<file path="src/rtl/edge_sync_filt.sv">
`default_nettype none
// ============================================================================
// Module      : edge_sync_filt
// Description : Multi-channel slow-to-fast single-bit synchroniser with a
//               stability filter, per-channel edge-mode selection, a
//               one-cycle event pulse and a sticky event flag with overflow.
// Revision    : 1.0 - initial release
// ============================================================================
module edge_sync_filt #(
    parameter int WIDTH       = 4,
    parameter int SYNC_STAGES = 2,
    parameter int FILT_CYC    = 2
) (
    input  logic                 clkb,
    input  logic                 rst,
    input  logic [WIDTH-1:0]     din,
    input  logic [2*WIDTH-1:0]   mode,
    input  logic [WIDTH-1:0]     ev_clr,
    output logic [WIDTH-1:0]     dout,
    output logic [WIDTH-1:0]     pulse,
    output logic [WIDTH-1:0]     ev_sticky,
    output logic [WIDTH-1:0]     ev_ovf
);

    // Filter counter is at least one bit wide so FILT_CYC=1 still elaborates.
    localparam int                 c_CNT_W    = (FILT_CYC > 1) ? $clog2(FILT_CYC) : 1;
    localparam logic [c_CNT_W-1:0] c_CNT_LAST = c_CNT_W'(FILT_CYC - 1);
    localparam logic [c_CNT_W-1:0] c_CNT_ONE  = c_CNT_W'(1);

    for (genvar i = 0; i < WIDTH; i++) begin : g_ch
        logic [SYNC_STAGES-1:0] r_sync;
        logic [c_CNT_W-1:0]     r_cnt;
        logic                   r_dout;
        logic                   r_pulse;
        logic                   r_sticky;
        logic                   r_ovf;
        logic                   w_s;
        logic                   w_update;
        logic                   w_event;

        // Plain flop chain on the asynchronous input; nothing between stages.
        always_ff @(posedge clkb) begin
            if (rst) begin
                r_sync <= '0;
            end else begin
                r_sync <= {r_sync[SYNC_STAGES-2:0], din[i]};
            end
        end

        assign w_s      = r_sync[SYNC_STAGES-1];
        // An update happens on the FILT_CYC-th consecutive disagreement.
        assign w_update = (w_s != r_dout) && (r_cnt == c_CNT_LAST);
        // Mode is looked at only here, so a mode change never disturbs dout.
        assign w_event  = w_update && (w_s ? mode[2*i] : mode[2*i+1]);

        // Stability filter: accept the synchronised level only after it has
        // disagreed with the accepted level for FILT_CYC cycles in a row.
        always_ff @(posedge clkb) begin
            if (rst) begin
                r_cnt  <= '0;
                r_dout <= 1'b0;
            end else if (w_s == r_dout) begin
                r_cnt  <= '0;
            end else if (w_update) begin
                r_dout <= w_s;
                r_cnt  <= '0;
            end else begin
                r_cnt  <= r_cnt + c_CNT_ONE;
            end
        end

        // Event strobe, registered so it lines up with the new dout value.
        always_ff @(posedge clkb) begin
            if (rst) begin
                r_pulse <= 1'b0;
            end else begin
                r_pulse <= w_event;
            end
        end

        // Sticky flag and overflow; a coinciding event beats a clear.
        always_ff @(posedge clkb) begin
            if (rst) begin
                r_sticky <= 1'b0;
                r_ovf    <= 1'b0;
            end else if (w_event) begin
                r_sticky <= 1'b1;
                if (ev_clr[i]) begin
                    r_ovf <= 1'b0;
                end else if (r_sticky) begin
                    r_ovf <= 1'b1;
                end
            end else if (ev_clr[i]) begin
                r_sticky <= 1'b0;
                r_ovf    <= 1'b0;
            end
        end

        assign dout[i]      = r_dout;
        assign pulse[i]     = r_pulse;
        assign ev_sticky[i] = r_sticky;
        assign ev_ovf[i]    = r_ovf;
    end

endmodule
`default_nettype wire

</file>
<file path="config.mk">
export PLATFORM = asap7
export DESIGN_NAME = edge_sync_filt
export DESIGN_NICKNAME = d
export VERILOG_FILES = /design/src/rtl/edge_sync_filt.sv
export SDC_FILE = /design/constraint.sdc
export NUM_CORES = 1
export LEC_CHECK = 0
export BUFFER_PORTS_ARGS = -buffer_cell BUFx2_ASAP7_75t_R
export CAP_MARGIN = 10
export CORE_MARGIN = 2
export CORE_UTILIZATION = 43
export CORNER = BC
export CTS_CLUSTER_DIAMETER = 15
export DETAILED_ROUTE_END_ITERATION = 8
export PLACE_DENSITY = 0.68
export SLEW_MARGIN = 20
export SYNTH_ARGS = -nofsm -noshare
export SYNTH_HDL_FRONTEND = slang
export SYNTH_SLANG_ARGS = --single-unit
</file>
<file path="constraint.sdc">
# times in ps, capacitances in fF
create_clock -name clkb -period 270 [get_ports clkb]
set_input_delay 0 -clock clkb [delete_from_list [all_inputs] [get_ports clkb]]
set_output_delay 0 -clock clkb [all_outputs]
set_load 2 [all_outputs]
</file>
Yosys cells after proc, flatten, opt, wreduce, memory -nomap -nowiden
Index checks and enable logic that the tools add are counted.
Widths: inputs -> output; s select.
{ "word_totals": {"regBits": 28, "latchBits": 0, "mem_bits_rw": 0, "mem_bits_ro": 0, "input_bits": 18, "output_inout_bits": 16, "wordCells": 92, "memories": 0} }
{ "classes": {"addsub": 4, "n_mul": 0, "div": 0, "order_cmp": 0, "n_eq_ne": 8, "n_shift": 0, "mux": 24, "n_bitwise": 4, "n_reduce_logical": 28} }
{ "ops": {"columns": ["op", "n"], "rows": [
  ["$mux 1", 24],
  ["$reduce_and 2->1", 8],
  ["$reduce_bool 2->1", 8],
  ["$reduce_or 3->1", 4],
  ["$logic_and 1x1->1", 8],
  ["$add 1x1->1 const B", 4],
  ["$eq 1x1->1", 4],
  ["$ne 1x1->1", 4],
  ["$not 1->1", 4]
]} }

Longest topological paths before layout
Gate-level depths: netlist of the first run.
{ "depth": {"ltp_word": 5, "mapped_depth": 4, "ltp_nobuf": 4} }

Worst setup path after synthesis of the first run
Ideal clock, no wire load.
{ "synth_path": {"path_kind": "reg2reg", "start": "register g_ch[0].r_dout", "end": "register g_ch[0].r_ovf", "setup_time_ps": 14.9, "arrival_time_ps": 104.4, "required_ps": 255.1, "path_slack_ps": 150.7, "stages_incl_launch_ff": 5, "n_path_buf": 0, "period_less_slack_ps": 119.3, "cell_sequence": "DFFHQNx1 INVx4 AND4x2 NOR2x2 OAI21x1"} }
{ "synth_via": {"elab_chain_len": 5, "elab_cells_between_ends": 6, "cone_classes": "eq/ne: 1; mux: 1; reduce/logical: 4"} }
{ "synth_rtl": {"columns": ["item", "line", "source"], "rows": [
  ["from (decl)", "33", "logic r_dout;"],
  ["from (signal assigned)", "65", "r_dout <= w_s;"],
  ["$ne 1x1->1 *", "52", "assign w_update = (w_s != r_dout) && (r_cnt == c_CNT_LAST);"],
  ["$logic_and 1x1->1 *", "52", null],
  ["$logic_and 1x1->1 *", "54", "assign w_event = w_update && (w_s ? mode[2*i] : mode[2*i+1]);"],
  ["$reduce_bool 2->1 (no source line)", null, null],
  ["$reduce_and 2->1 (no source line)", null, null],
  ["to (signal assigned)", "85", "r_ovf <= 1'b0;"],
  ["to (signal assigned)", "89", "r_ovf <= 1'b0;"],
  ["to (signal assigned)", "91", "r_ovf <= 1'b1;"],
  ["to (decl)", "36", "logic r_ovf;"]
]} }
Mark *: on every way between the ends. The rest lies on a longest branch, timed or not.
A chain may end at the register's enable or synchronous reset.

Worst setup path in the final report of the first run
{ "layout_path": {"start": "register g_ch[2].r_dout", "end": "register g_ch[2].r_sticky"} }
{ "layout_via": {"elab_chain_len": 4, "elab_cells_between_ends": 5, "cone_classes": "eq/ne: 1; mux: 1; reduce/logical: 3"} }
{ "layout_rtl": {"columns": ["item", "line", "source"], "rows": [
  ["from (decl)", "33", null],
  ["from (signal assigned)", "65", null],
  ["$ne 1x1->1 *", "52", null],
  ["$logic_and 1x1->1 *", "52", null],
  ["$logic_and 1x1->1 *", "54", null],
  ["$mux 1 or $reduce_bool 2->1 (tied branches)", null, null],
  ["to (signal assigned)", "84", "r_sticky <= 1'b0;"],
  ["to (signal assigned)", "87", "r_sticky <= 1'b1;"],
  ["to (signal assigned)", "94", "r_sticky <= 1'b0;"],
  ["to (decl)", "35", "logic r_sticky;"]
]} }
Marked as above.

==> results of run 1 <==
final cells by class:
class | instances | area, um^2 | share of cell area, %
Clock inverter | 1 | 0.0729 | 0.313
Clock buffer | 3 | 0.219 | 0.940
Sequential cell | 28 | 8.16 | 35.1
Inverter | 25 | 1.27 | 5.45
Tap cell | 44 | 1.28 | 5.51
Multi-Input combinational cell | 60 | 6.36 | 27.3
Timing Repair Buffer | 81 | 5.90 | 25.4
layer usage:
layer	track usage [%]	part of all wire, %
M2	7.38	40
M3	7.18	48
M4	2.30	7.3
M5	0.916	3.3
M6	0	0
M7	0	0
per-stage QoR:
| step | hold slack [ps] | power, mW | area [um^2] | util [%] | std cells |
|---|---|---|---|---|---|
| detailed placement | 13.8 | 0.201 | 19.5 | 52.4 | 190 |
| global placement | 14.0 | 0.201 | 19.5 | 52.4 | 190 |
| CTS | 0.0317 | 0.271 | 23.1 | 62.1 | 240 |
| finish | 0.533 | 0.272 | 23.3 | 62.5 | 242 |
| global route | 0.533 | 0.279 | 23.3 | 62.5 | 242 |
| floorplan | 2.15 | 0.194 | 17.2 | - | 132 |
power by group:
part	switching (mW)	leakage, nW	internal [mW]
registers	0.00628	4.58	0.162
logic	0.0144	9.90	0.0228
clock network	0.0486	0.179	0.0176
timing repair:
item | in CTS | in global routing
setup buffers | 0 | 0
hold endpoints to repair | 20 | 2
hold buffers | 46 | 2
gates resized for setup | 0 | 0
worst max-delay path, stage by stage, from the launching register on:
cell and delay (ps):
DFFHQNx1 58, INVx4 9, AND4x2 26, NOR2x2 8
BUFx2 18, AOI21x1 9, BUFx2 16
state kept, by name, indices dropped and copies added (netlist names):
signal / cells
g_ch.r_pulse: 4
g_ch.r_dout: 4
g_ch.r_sync: 8
g_ch.r_cnt: 4
g_ch.r_ovf: 4
g_ch.r_sticky: 4
cell usage in the layout (no fill, tap or decap), types with 4 or more instances in the layout:
master    instances
BUFx2            84
DFFHQNx1         28
INVx1            21
NOR2x1            8
AND4x2            8
OR3x1             8
INVx4             4
XOR2x2            4
AND3x1            4
NAND2x1           4
OA211x2           4
NOR2x2            4
OR2x2             4
AOI21x1           4
OAI21x1           4
AND2x2            4
path summary, 6_finish.rpt:
kind / startpoint / end / slack (ps) / cells past startpoint
max: g_ch[2].r_dout / g_ch[2].r_sticky / 117 / 6
min: mode[5] / g_ch[2].r_pulse / 0.5 / 5
max reg2reg: g_ch[2].r_dout / g_ch[2].r_sticky / 117 / 6
min reg2reg: g_ch[0].r_sync[0] / g_ch[0].r_sync[1] / 32 / 1
kinds of logic after synthesis:
logic type	synth area share, %
buf+inv	15.6
compound gates	8.14
xor+xnor	3.73
flops	47.5
simple gates	25.1
==> results.tsv, run 1 <==
stage	metric	value	unit
run_status	status	finished clean	
die	DIE WIDTH	10.3	um
cts	Max H-tree Level	1	
global_routing	global-route wire length before repair	528	um
synth	Synth Cell Area	17.2	um^2
timing	worst slew pin tran	76.5	ps
synth	most instantiated cells after synthesis	28 x DFFHQNx1, 21 x INVx1, 17 x BUFx2	
timing	Clock Skews	3.58	ps
pwr	PD cells	11700	nW/um^2
global_routing	largest net degree at the start of global routing	22	
die	FP Rows	22	
synth	Synth cell types	17	
timing	Max Slew Vio Count	0	
cts	CTS Buf Count	3	
timing	setup TNS	0	ps
flow_run	max cap viols	0	
synth	Avg Inst Size Synth	0.130	um^2
cts	root buf cell	BUFx2	
final_layout	final net count	217	
synth	register bit total from synthesis	28	
cts	Clk Latency, worst-skew pair	39	ps
die	Die H	10.3	um
placed_design	worst slack, placed	136	ps
synth	top-area cell type share of the netlist area	47.5	%
timing	final setup vio count	0	
critical_path	Worst Path Arrival	184	ps
die	Initial Util	46.2	%
detailed_routing	Final ANT Viol Nets	0	
detailed_routing	initial drt markers	61	
detailed_routing	WL final	300	um
critical_path	Critical Path Source Type	flip-flop	
synth	syn nets	150	
cts	Max clock buf depth	2	
detailed_routing	wire length on M2	121	um
detailed_routing	post-route DRC violation count	0	
global_routing	GRT Resource Usage Total	3.66	%
synth	Most used DFF post-synth	DFFHQNx1	
global_routing	vias in the first global route	1272	
synth	synth warn	1	
placed_design	GP Congestion	0.497	
critical_path	Max FO, Critical Path	4	
cts	Reg clk slew, reported paths	35	ps
cts	CTS tree	built	
timing	Rel. slew slack	76.1	%
die	core area	37.2	um^2
synth	Post-synth ARST share	0	%
critical_path	Worst Setup End Kind	flip-flop	
worst_hold_path	Hold Path Class	input port to flip-flop	
critical_path	Setup CP Type	flip-flop to flip-flop	
timing	RSZ-0062 raised after global routing	no	
timing	final hold vios	0	
detailed_routing	M4 wire len	22	um
synth	Mapped Cells	132	
synth	largest area contributor in the netlist	DFFHQNx1	
detailed_routing	via/cell ratio	4.93	
pwr	Max IR drop VDD	4070	uV
die	die footprint	107	um^2
synth	top cells by area, synth	DFFHQNx1 47%, BUFx2 7.2%, AND4x2 5.4%, INVx1 5.3%, NOR2x1 4.1%	
die	# IOs	34	
timing	Tmin final	153	ps
placed_design	final HPWL from detailed placement	220	um
placed_design	IO buf count	33	
pwr	Leakage	14.7	nW
detailed_routing	via count	1194	
global_routing	total gr overflow	0	
final_layout	Area Growth Syn to Fin	35.3	%
timing	Max Clk Rate	6530	MHz
final_layout	share of cells above drive strength 1	59.1	%
detailed_routing	WL/cell	1.24	um
critical_path	Worst EP required	301	ps
final_layout	Fill cells	203	
final_layout	# diodes	0	
detailed_routing	1st-pass router iterations	2	
synth	sequential share of the synthesized area	47.5	%
cts	Clock Sink Count	28	
timing	period utilisation layout	56.7	%
synth	count leader, synth	DFFHQNx1	
timing	worst setup margin	117	ps
detailed_routing	M3 wire length	145	um
Power figures use the tool's default switching activity.
==> run 2, diff against run 1 <==
--- a/config.mk
+++ b/config.mk
@@ -5,6 +5,7 @@
 export SDC_FILE = /design/constraint.sdc
 export NUM_CORES = 1
 export LEC_CHECK = 0
+export ABC_AREA = 1
 export BUFFER_PORTS_ARGS = -buffer_cell BUFx2_ASAP7_75t_R
 export CAP_MARGIN = 10
 export CORE_MARGIN = 2
@@ -12,7 +13,7 @@
 export CORNER = BC
 export CTS_CLUSTER_DIAMETER = 15
 export DETAILED_ROUTE_END_ITERATION = 8
-export PLACE_DENSITY = 0.68
+export PLACE_DENSITY = 0.7
 export SLEW_MARGIN = 20
 export SYNTH_ARGS = -nofsm -noshare
 export SYNTH_HDL_FRONTEND = slang
==> constraint.sdc (replaced) <==
# times in ps, capacitances in fF
create_clock -name clkb -period 130 [get_ports clkb]
set_input_delay 0 -clock clkb [delete_from_list [all_inputs] [get_ports clkb]]
set_output_delay 0 -clock clkb [all_outputs]
set_load 2 [all_outputs]
==> run 2 against run 1 <==
Maximum frequency up 23%. Flip-flop and latch count did not move. Utilization shrank 1.6 points. Critical endpoint is now g_ch[3].r_sticky. Largest cell class unchanged. Largest power group unchanged.
==> results.tsv, run 2 <==
stage	metric	value	unit
detailed_routing	WL/cell	1.19	um
final_layout	Area Growth Syn to Fin	31.8	%
detailed_routing	initial drt markers	23	
die	FP Rows	22	
final_layout	Layout Cells excl Fill	230	
global_routing	total gr overflow	0	
synth	synth warn	1	
cts	root buf cell	BUFx2	
final_layout	final net count	206	
critical_path	r2r worst-path depth	6	
synth	most instantiated cells after synthesis	28 x DFFHQNx1, 17 x INVx1, 16 x BUFx2, 16 x NOR2x1, 12 x OAI21x1	
timing	final setup vio count	0	
critical_path	Worst Setup End Kind	flip-flop	
placed_design	final HPWL from detailed placement	214	um
synth	sequential share of the synthesized area	47.9	%
critical_path	CP peak stage delay	49	ps
timing	Clock Skews	2.72	ps
flow_run	max cap viols	0	
cts	CTS Buf Count	3	
critical_path	worst r2r src	g_ch[3].r_cnt	
die	Initial Util	46.2	%
final_layout	commonest non-fill, non-tap cell in the layout	BUFx2	
critical_path	most frequent CP cell	OAI21x1	
critical_path	Slowest cell on crit path	DFFHQNx1	
synth	register bit total from synthesis	28	
critical_path	worst path cell trace	INVx2 > OAI21x1 > NOR2x1 > NAND2x2 > BUFx2 > OAI21x1	
die	DIE WIDTH	10.3	um
cts	Reg clk slew, reported paths	31	ps
critical_path	R2R Setup Slk	5	ps
placed_design	IO buf count	33	
synth	count leader, synth	DFFHQNx1	
final_layout	Finished Cell Area	22.5	um^2
critical_path	Crit path depth	6	
detailed_routing	WL final	274	um
final_layout	max reg flops	8	
pwr	PnR Total Power	0.561	mW
final_layout	most frequent cells in the layout	74 x BUFx2, 24 x DFFHQNx1, 17 x INVx1	
detailed_routing	via count	1109	
final_layout	Biggest register	g_ch.r_sync	
timing	worst slew pin tran	70.1	ps
synth	Most used DFF post-synth	DFFHQNx1	
timing	Max Slew Vio Count	0	
critical_path	Critical Path Sink	g_ch[3].r_sticky	
timing	Max Clk Rate	8030	MHz
timing	Tmin final	125	ps
synth	largest area contributor in the netlist	DFFHQNx1	
placed_design	worst slack, placed	15.6	ps
synth	syn nets	145	
timing	worst hold slack	1.05	ps
die	Die H	10.3	um
cts	Max H-tree Level	1	
detailed_routing	Final ANT Viol Nets	0	
final_layout	Core Util, Final	60.9	%
cts	Max clock buf depth	2	
detailed_routing	top sig layer	M5	
detailed_routing	via/cell ratio	4.82	
final_layout	# diodes	0	
global_routing	global-route wire length before repair	478	um
placed_design	placed cell area	19.2	um^2
worst_hold_path	Hold Path Class	input port to flip-flop	
synth	Post-synth ARST share	0	%
critical_path	Setup CP Type	flip-flop to flip-flop	
synth	Synth cell types	18	
synth	top-area cell type share of the netlist area	47.9	%
synth	top cells by area, synth	DFFHQNx1 48%, NOR2x1 8.2%, OAI21x1 8.2%, BUFx2 6.8%, INVx1 4.4%	
critical_path	crit path launch	g_ch[3].r_cnt	
pwr	PD cells	25000	nW/um^2
synth	Avg Inst Size Synth	0.134	um^2
detailed_routing	post-route DRC violation count	0	
synth	Synth Cell Area	17.0	um^2
timing	RSZ-0062 raised after global routing	no	
pwr	Max IR drop VDD	6870	uV
global_routing	vias in the first global route	1175	
critical_path	Worst Path Arrival	152	ps
critical_path	reg-to-reg endpoint	g_ch[3].r_sticky	
die	# IOs	34	
placed_design	Placed Instances	187	
critical_path	Critical Path Source Type	flip-flop	
pwr	Leakage	13.6	nW
die	die footprint	106	um^2
critical_path	Top Family by Delay on Critical Path	flip-flops	
critical_path	Worst EP required	157	ps
global_routing	largest net degree at the start of global routing	23	
cts	CTS tree	built	
critical_path	worst path bufs/invs	2	
detailed_routing	M4 wire len	17	um
die	core area	36.9	um^2
detailed_routing	1st-pass router iterations	2	
critical_path	Max FO, Critical Path	3	
timing	period utilisation layout	95.9	%
final_layout	share of cells above drive strength 1	52.2	%
timing	worst setup margin	5.39	ps
detailed_routing	M3 wire length	127	um
timing	final hold vios	0	
detailed_routing	wire length on M2	104	um
cts	Clock Sink Count	28	
timing	setup TNS	0	ps
timing	Rel. slew slack	78.1	%
global_routing	GRT Resource Usage Total	3.37	%
synth	Mapped Cells	127	
run_status	status	finished clean	
cts	Clk Latency, worst-skew pair	37	ps
placed_design	GP Congestion	0.500	
[run 2: logic make-up after synthesis]
logic type,synth area share [%]
xor+xnor,4.02
simple gates,20.1
compound gates,13.0
buf+inv,15.0
flops,47.9
[run 2: metal layers]
metal | global-route usage [%] | up-vias
M3 | 6.42 | 51
M6 | 0 | 0
M5 | 2.14 | 0
M1 | - | 487
M4 | 1.37 | 21
M7 | 0 | -
M2 | 6.62 | 550
[run 2: worst min path at each step]
stage	start	to	slack (ps)	cells past startpoint
6_report	mode[5]	g_ch[2].r_ovf	1	6
5_1_grt	ev_clr[1]	g_ch[1].r_sticky	2	5
4_1_cts	mode[5]	g_ch[2].r_ovf	0.8	6
3_5_place_dp	din[1]	g_ch[1].r_sync[0]	14	2
3_3_place_gp	din[3]	g_ch[3].r_sync[0]	14	2
2_1_floorplan	din[0]	g_ch[0].r_sync[0]	2	1
[run 2: final cells by class]
| cell class | instances | area (um^2) |
|---|---|---|
| flip-flops and latches | 28 | 8.22 |
| repair buffers | 74 | 5.44 |
| fillers | 210 | 14.4 |
| inverters | 21 | 0.977 |
| clock buffers | 3 | 0.219 |
| well taps | 44 | 1.28 |
| multi-input cells | 60 | 6.33 |
[run 2: worst reg2reg max path, stage delays in order (launching register included)]
cell      delay, ps
DFFHQNx1         49
INVx2            11
OAI21x1          10
NOR2x1           13
NAND2x2           8
BUFx2            16
OAI21x1           9
[run 2: timing repair]
action	CTS	global route
setup buffers	0	2
hold buffers	38	1
resized for setup	0	4
setup endpoints to repair	0	6
endpoints found under the hold margin	18	2
[run 2: power breakdown]
part	internal, mW	switching [mW]	total, mW
clock	0.0319	0.0895	0.121
combinational	0.0480	0.0394	0.0874
sequential	0.339	0.0133	0.352
==> run 3, diff against run 2 <==
--- a/config.mk
+++ b/config.mk
@@ -9,11 +9,10 @@
 export BUFFER_PORTS_ARGS = -buffer_cell BUFx2_ASAP7_75t_R
 export CAP_MARGIN = 10
 export CORE_MARGIN = 2
-export CORE_UTILIZATION = 43
+export CORE_UTILIZATION = 25
 export CORNER = BC
 export CTS_CLUSTER_DIAMETER = 15
 export DETAILED_ROUTE_END_ITERATION = 8
-export PLACE_DENSITY = 0.7
 export SLEW_MARGIN = 20
 export SYNTH_ARGS = -nofsm -noshare
 export SYNTH_HDL_FRONTEND = slang
==> run 3 against run 2 <==
Die area grew 42%. Clock skew grew 1.8 ps. Non-clock buffer count shrank 1. Flip-flop and latch count is the same. Design area grew 1.6%. Hold slack lost 0.50 ps. Register-to-register slack is essentially flat. Clock power grew 13%.
==> results.tsv, run 3 (synthesis results as in run 2) <==
stage	metric	value	unit
timing	Rel. slew slack	77.8	%
detailed_routing	Final ANT Viol Nets	0	
critical_path	Max FO, Critical Path	4	
timing	final hold vios	0	
pwr	PD cells	25200	nW/um^2
pwr	Max IR drop VDD	7060	uV
timing	period utilisation layout	96.4	%
final_layout	Biggest register	g_ch.r_sync	
timing	Clock Skews	4.47	ps
detailed_routing	WL/cell	1.18	um
critical_path	Worst Path Arrival	159	ps
timing	setup TNS	0	ps
cts	CTS tree	built	
timing	Tmin final	125	ps
detailed_routing	WL final	289	um
run_status	status	finished clean	
global_routing	GRT Resource Usage Total	2.54	%
cts	Max H-tree Level	1	
die	core area	63.8	um^2
detailed_routing	via count	1090	
pwr	Leakage	13.3	nW
detailed_routing	via/cell ratio	4.47	
timing	RSZ-0062 raised after global routing	no	
global_routing	vias in the first global route	1158	
die	die footprint	150	um^2
final_layout	# diodes	0	
cts	root buf cell	BUFx2	
placed_design	worst slack, placed	12.7	ps
global_routing	largest net degree at the start of global routing	23	
die	Die H	12.3	um
critical_path	Setup CP Type	flip-flop to flip-flop	
final_layout	commonest non-fill, non-tap cell in the layout	BUFx2	
cts	Max clock buf depth	2	
final_layout	Fill cells	346	
detailed_routing	post-route DRC violation count	0	
timing	Max Clk Rate	7980	MHz
timing	worst setup margin	4.62	ps
global_routing	total gr overflow	0	
global_routing	global-route wire length before repair	497	um
final_layout	max reg flops	8	
final_layout	share of cells above drive strength 1	51.1	%
final_layout	Area Growth Syn to Fin	33.9	%
die	Initial Util	26.7	%
placed_design	GP Congestion	0.518	
die	FP Rows	29	
die	DIE WIDTH	12.3	um
placed_design	IO buf count	33	
cts	Clock Sink Count	28	
critical_path	Worst EP required	164	ps
flow_run	max cap viols	0	
die	# IOs	34	
cts	CTS Buf Count	3	
critical_path	Worst Setup End Kind	flip-flop	
timing	worst slew pin tran	71.1	ps
cts	Reg clk slew, reported paths	36	ps
critical_path	Critical Path Source Type	flip-flop	
final_layout	most frequent cells in the layout	75 x BUFx2, 26 x DFFHQNx1, 17 x INVx1	
timing	final setup vio count	0	
detailed_routing	1st-pass router iterations	2	
worst_hold_path	Hold Path Class	input port to flip-flop	
timing	Max Slew Vio Count	0	
detailed_routing	initial drt markers	22	
cts	Clk Latency, worst-skew pair	39	ps
final_layout	final net count	205	
placed_design	final HPWL from detailed placement	226	um
-- run 3: changes by cell type in the layout (fill, tap and decap cells not counted), sizes merged --
cell,change
BUF,-1
INV,+1
-- run 3: final cells by class --
type / instances / area (um^2) / share of cell area [%]
Clock buffer: 3 / 0.219 / 0.958
Clock inverter: 1 / 0.0729 / 0.319
Inverter: 21 / 0.977 / 4.28
Multi-Input combinational cell: 60 / 6.33 / 27.7
Sequential cell: 28 / 8.19 / 35.9
Tap cell: 58 / 1.69 / 7.41
Timing Repair Buffer: 73 / 5.34 / 23.4
-- run 3: timing repair --
action	4_1_cts	5_1_grt
hold buffers	39	0
endpoints found under the hold margin	19	0
setup buffers	0	0
gates resized for setup	0	2
setup endpoints to repair	0	3
-- run 3: worst paths after layout --
path / start / endpoint / slack (ps) / cells after the start
worst max-delay path: g_ch[1].r_dout / g_ch[1].r_sticky / 5 / 4
worst min-delay path: mode[4] / g_ch[2].r_ovf / 0.6 / 6
worst max register to register: g_ch[1].r_dout / g_ch[1].r_sticky / 5 / 4
worst min register to register: g_ch[0].r_sync[0] / g_ch[0].r_sync[1] / 34 / 1
-- run 3: metrics by stage --
| stage | hold slack, ps | area (um^2) | cells | total power, mW | utilization [%] |
|---|---|---|---|---|---|
| floorplan | 2.15 | 17.0 | 127 | 0.417 | - |
| global placement | 13.8 | 19.7 | 201 | 0.433 | 30.8 |
| detailed placement | 13.9 | 19.7 | 201 | 0.433 | 30.8 |
| CTS | 0.0543 | 22.8 | 244 | 0.580 | 35.7 |
| global route | 0.991 | 22.8 | 244 | 0.594 | 35.7 |
| finish | 0.557 | 22.8 | 244 | 0.575 | 35.7 |
-- run 3: worst max-delay path, stage by stage, from the launching register on --
cell      delay (ps)
DFFHQNx1          54
XOR2x2            33
NAND2x2            9
OAI21x1            9
BUFx2             16
-- run 3: power breakdown --
part | internal [mW] | leakage, nW | switching (mW)
Combinational | 0.0467 | 8.48 | 0.0390
Sequential | 0.339 | 4.67 | 0.0134
Clock | 0.0365 | 0.179 | 0.101
-- run 3: per-layer routing --
layer / wire length (um) / vias up / GRT usage, %
M4: 32 / 19 / 1.83
M7: 0 / - / 0
M6: 0 / 0 / 0
M2: 111 / 539 / 4.89
M1: - / 486 / -
M3: 127 / 46 / 4.87
M5: 18 / 0 / 0.845
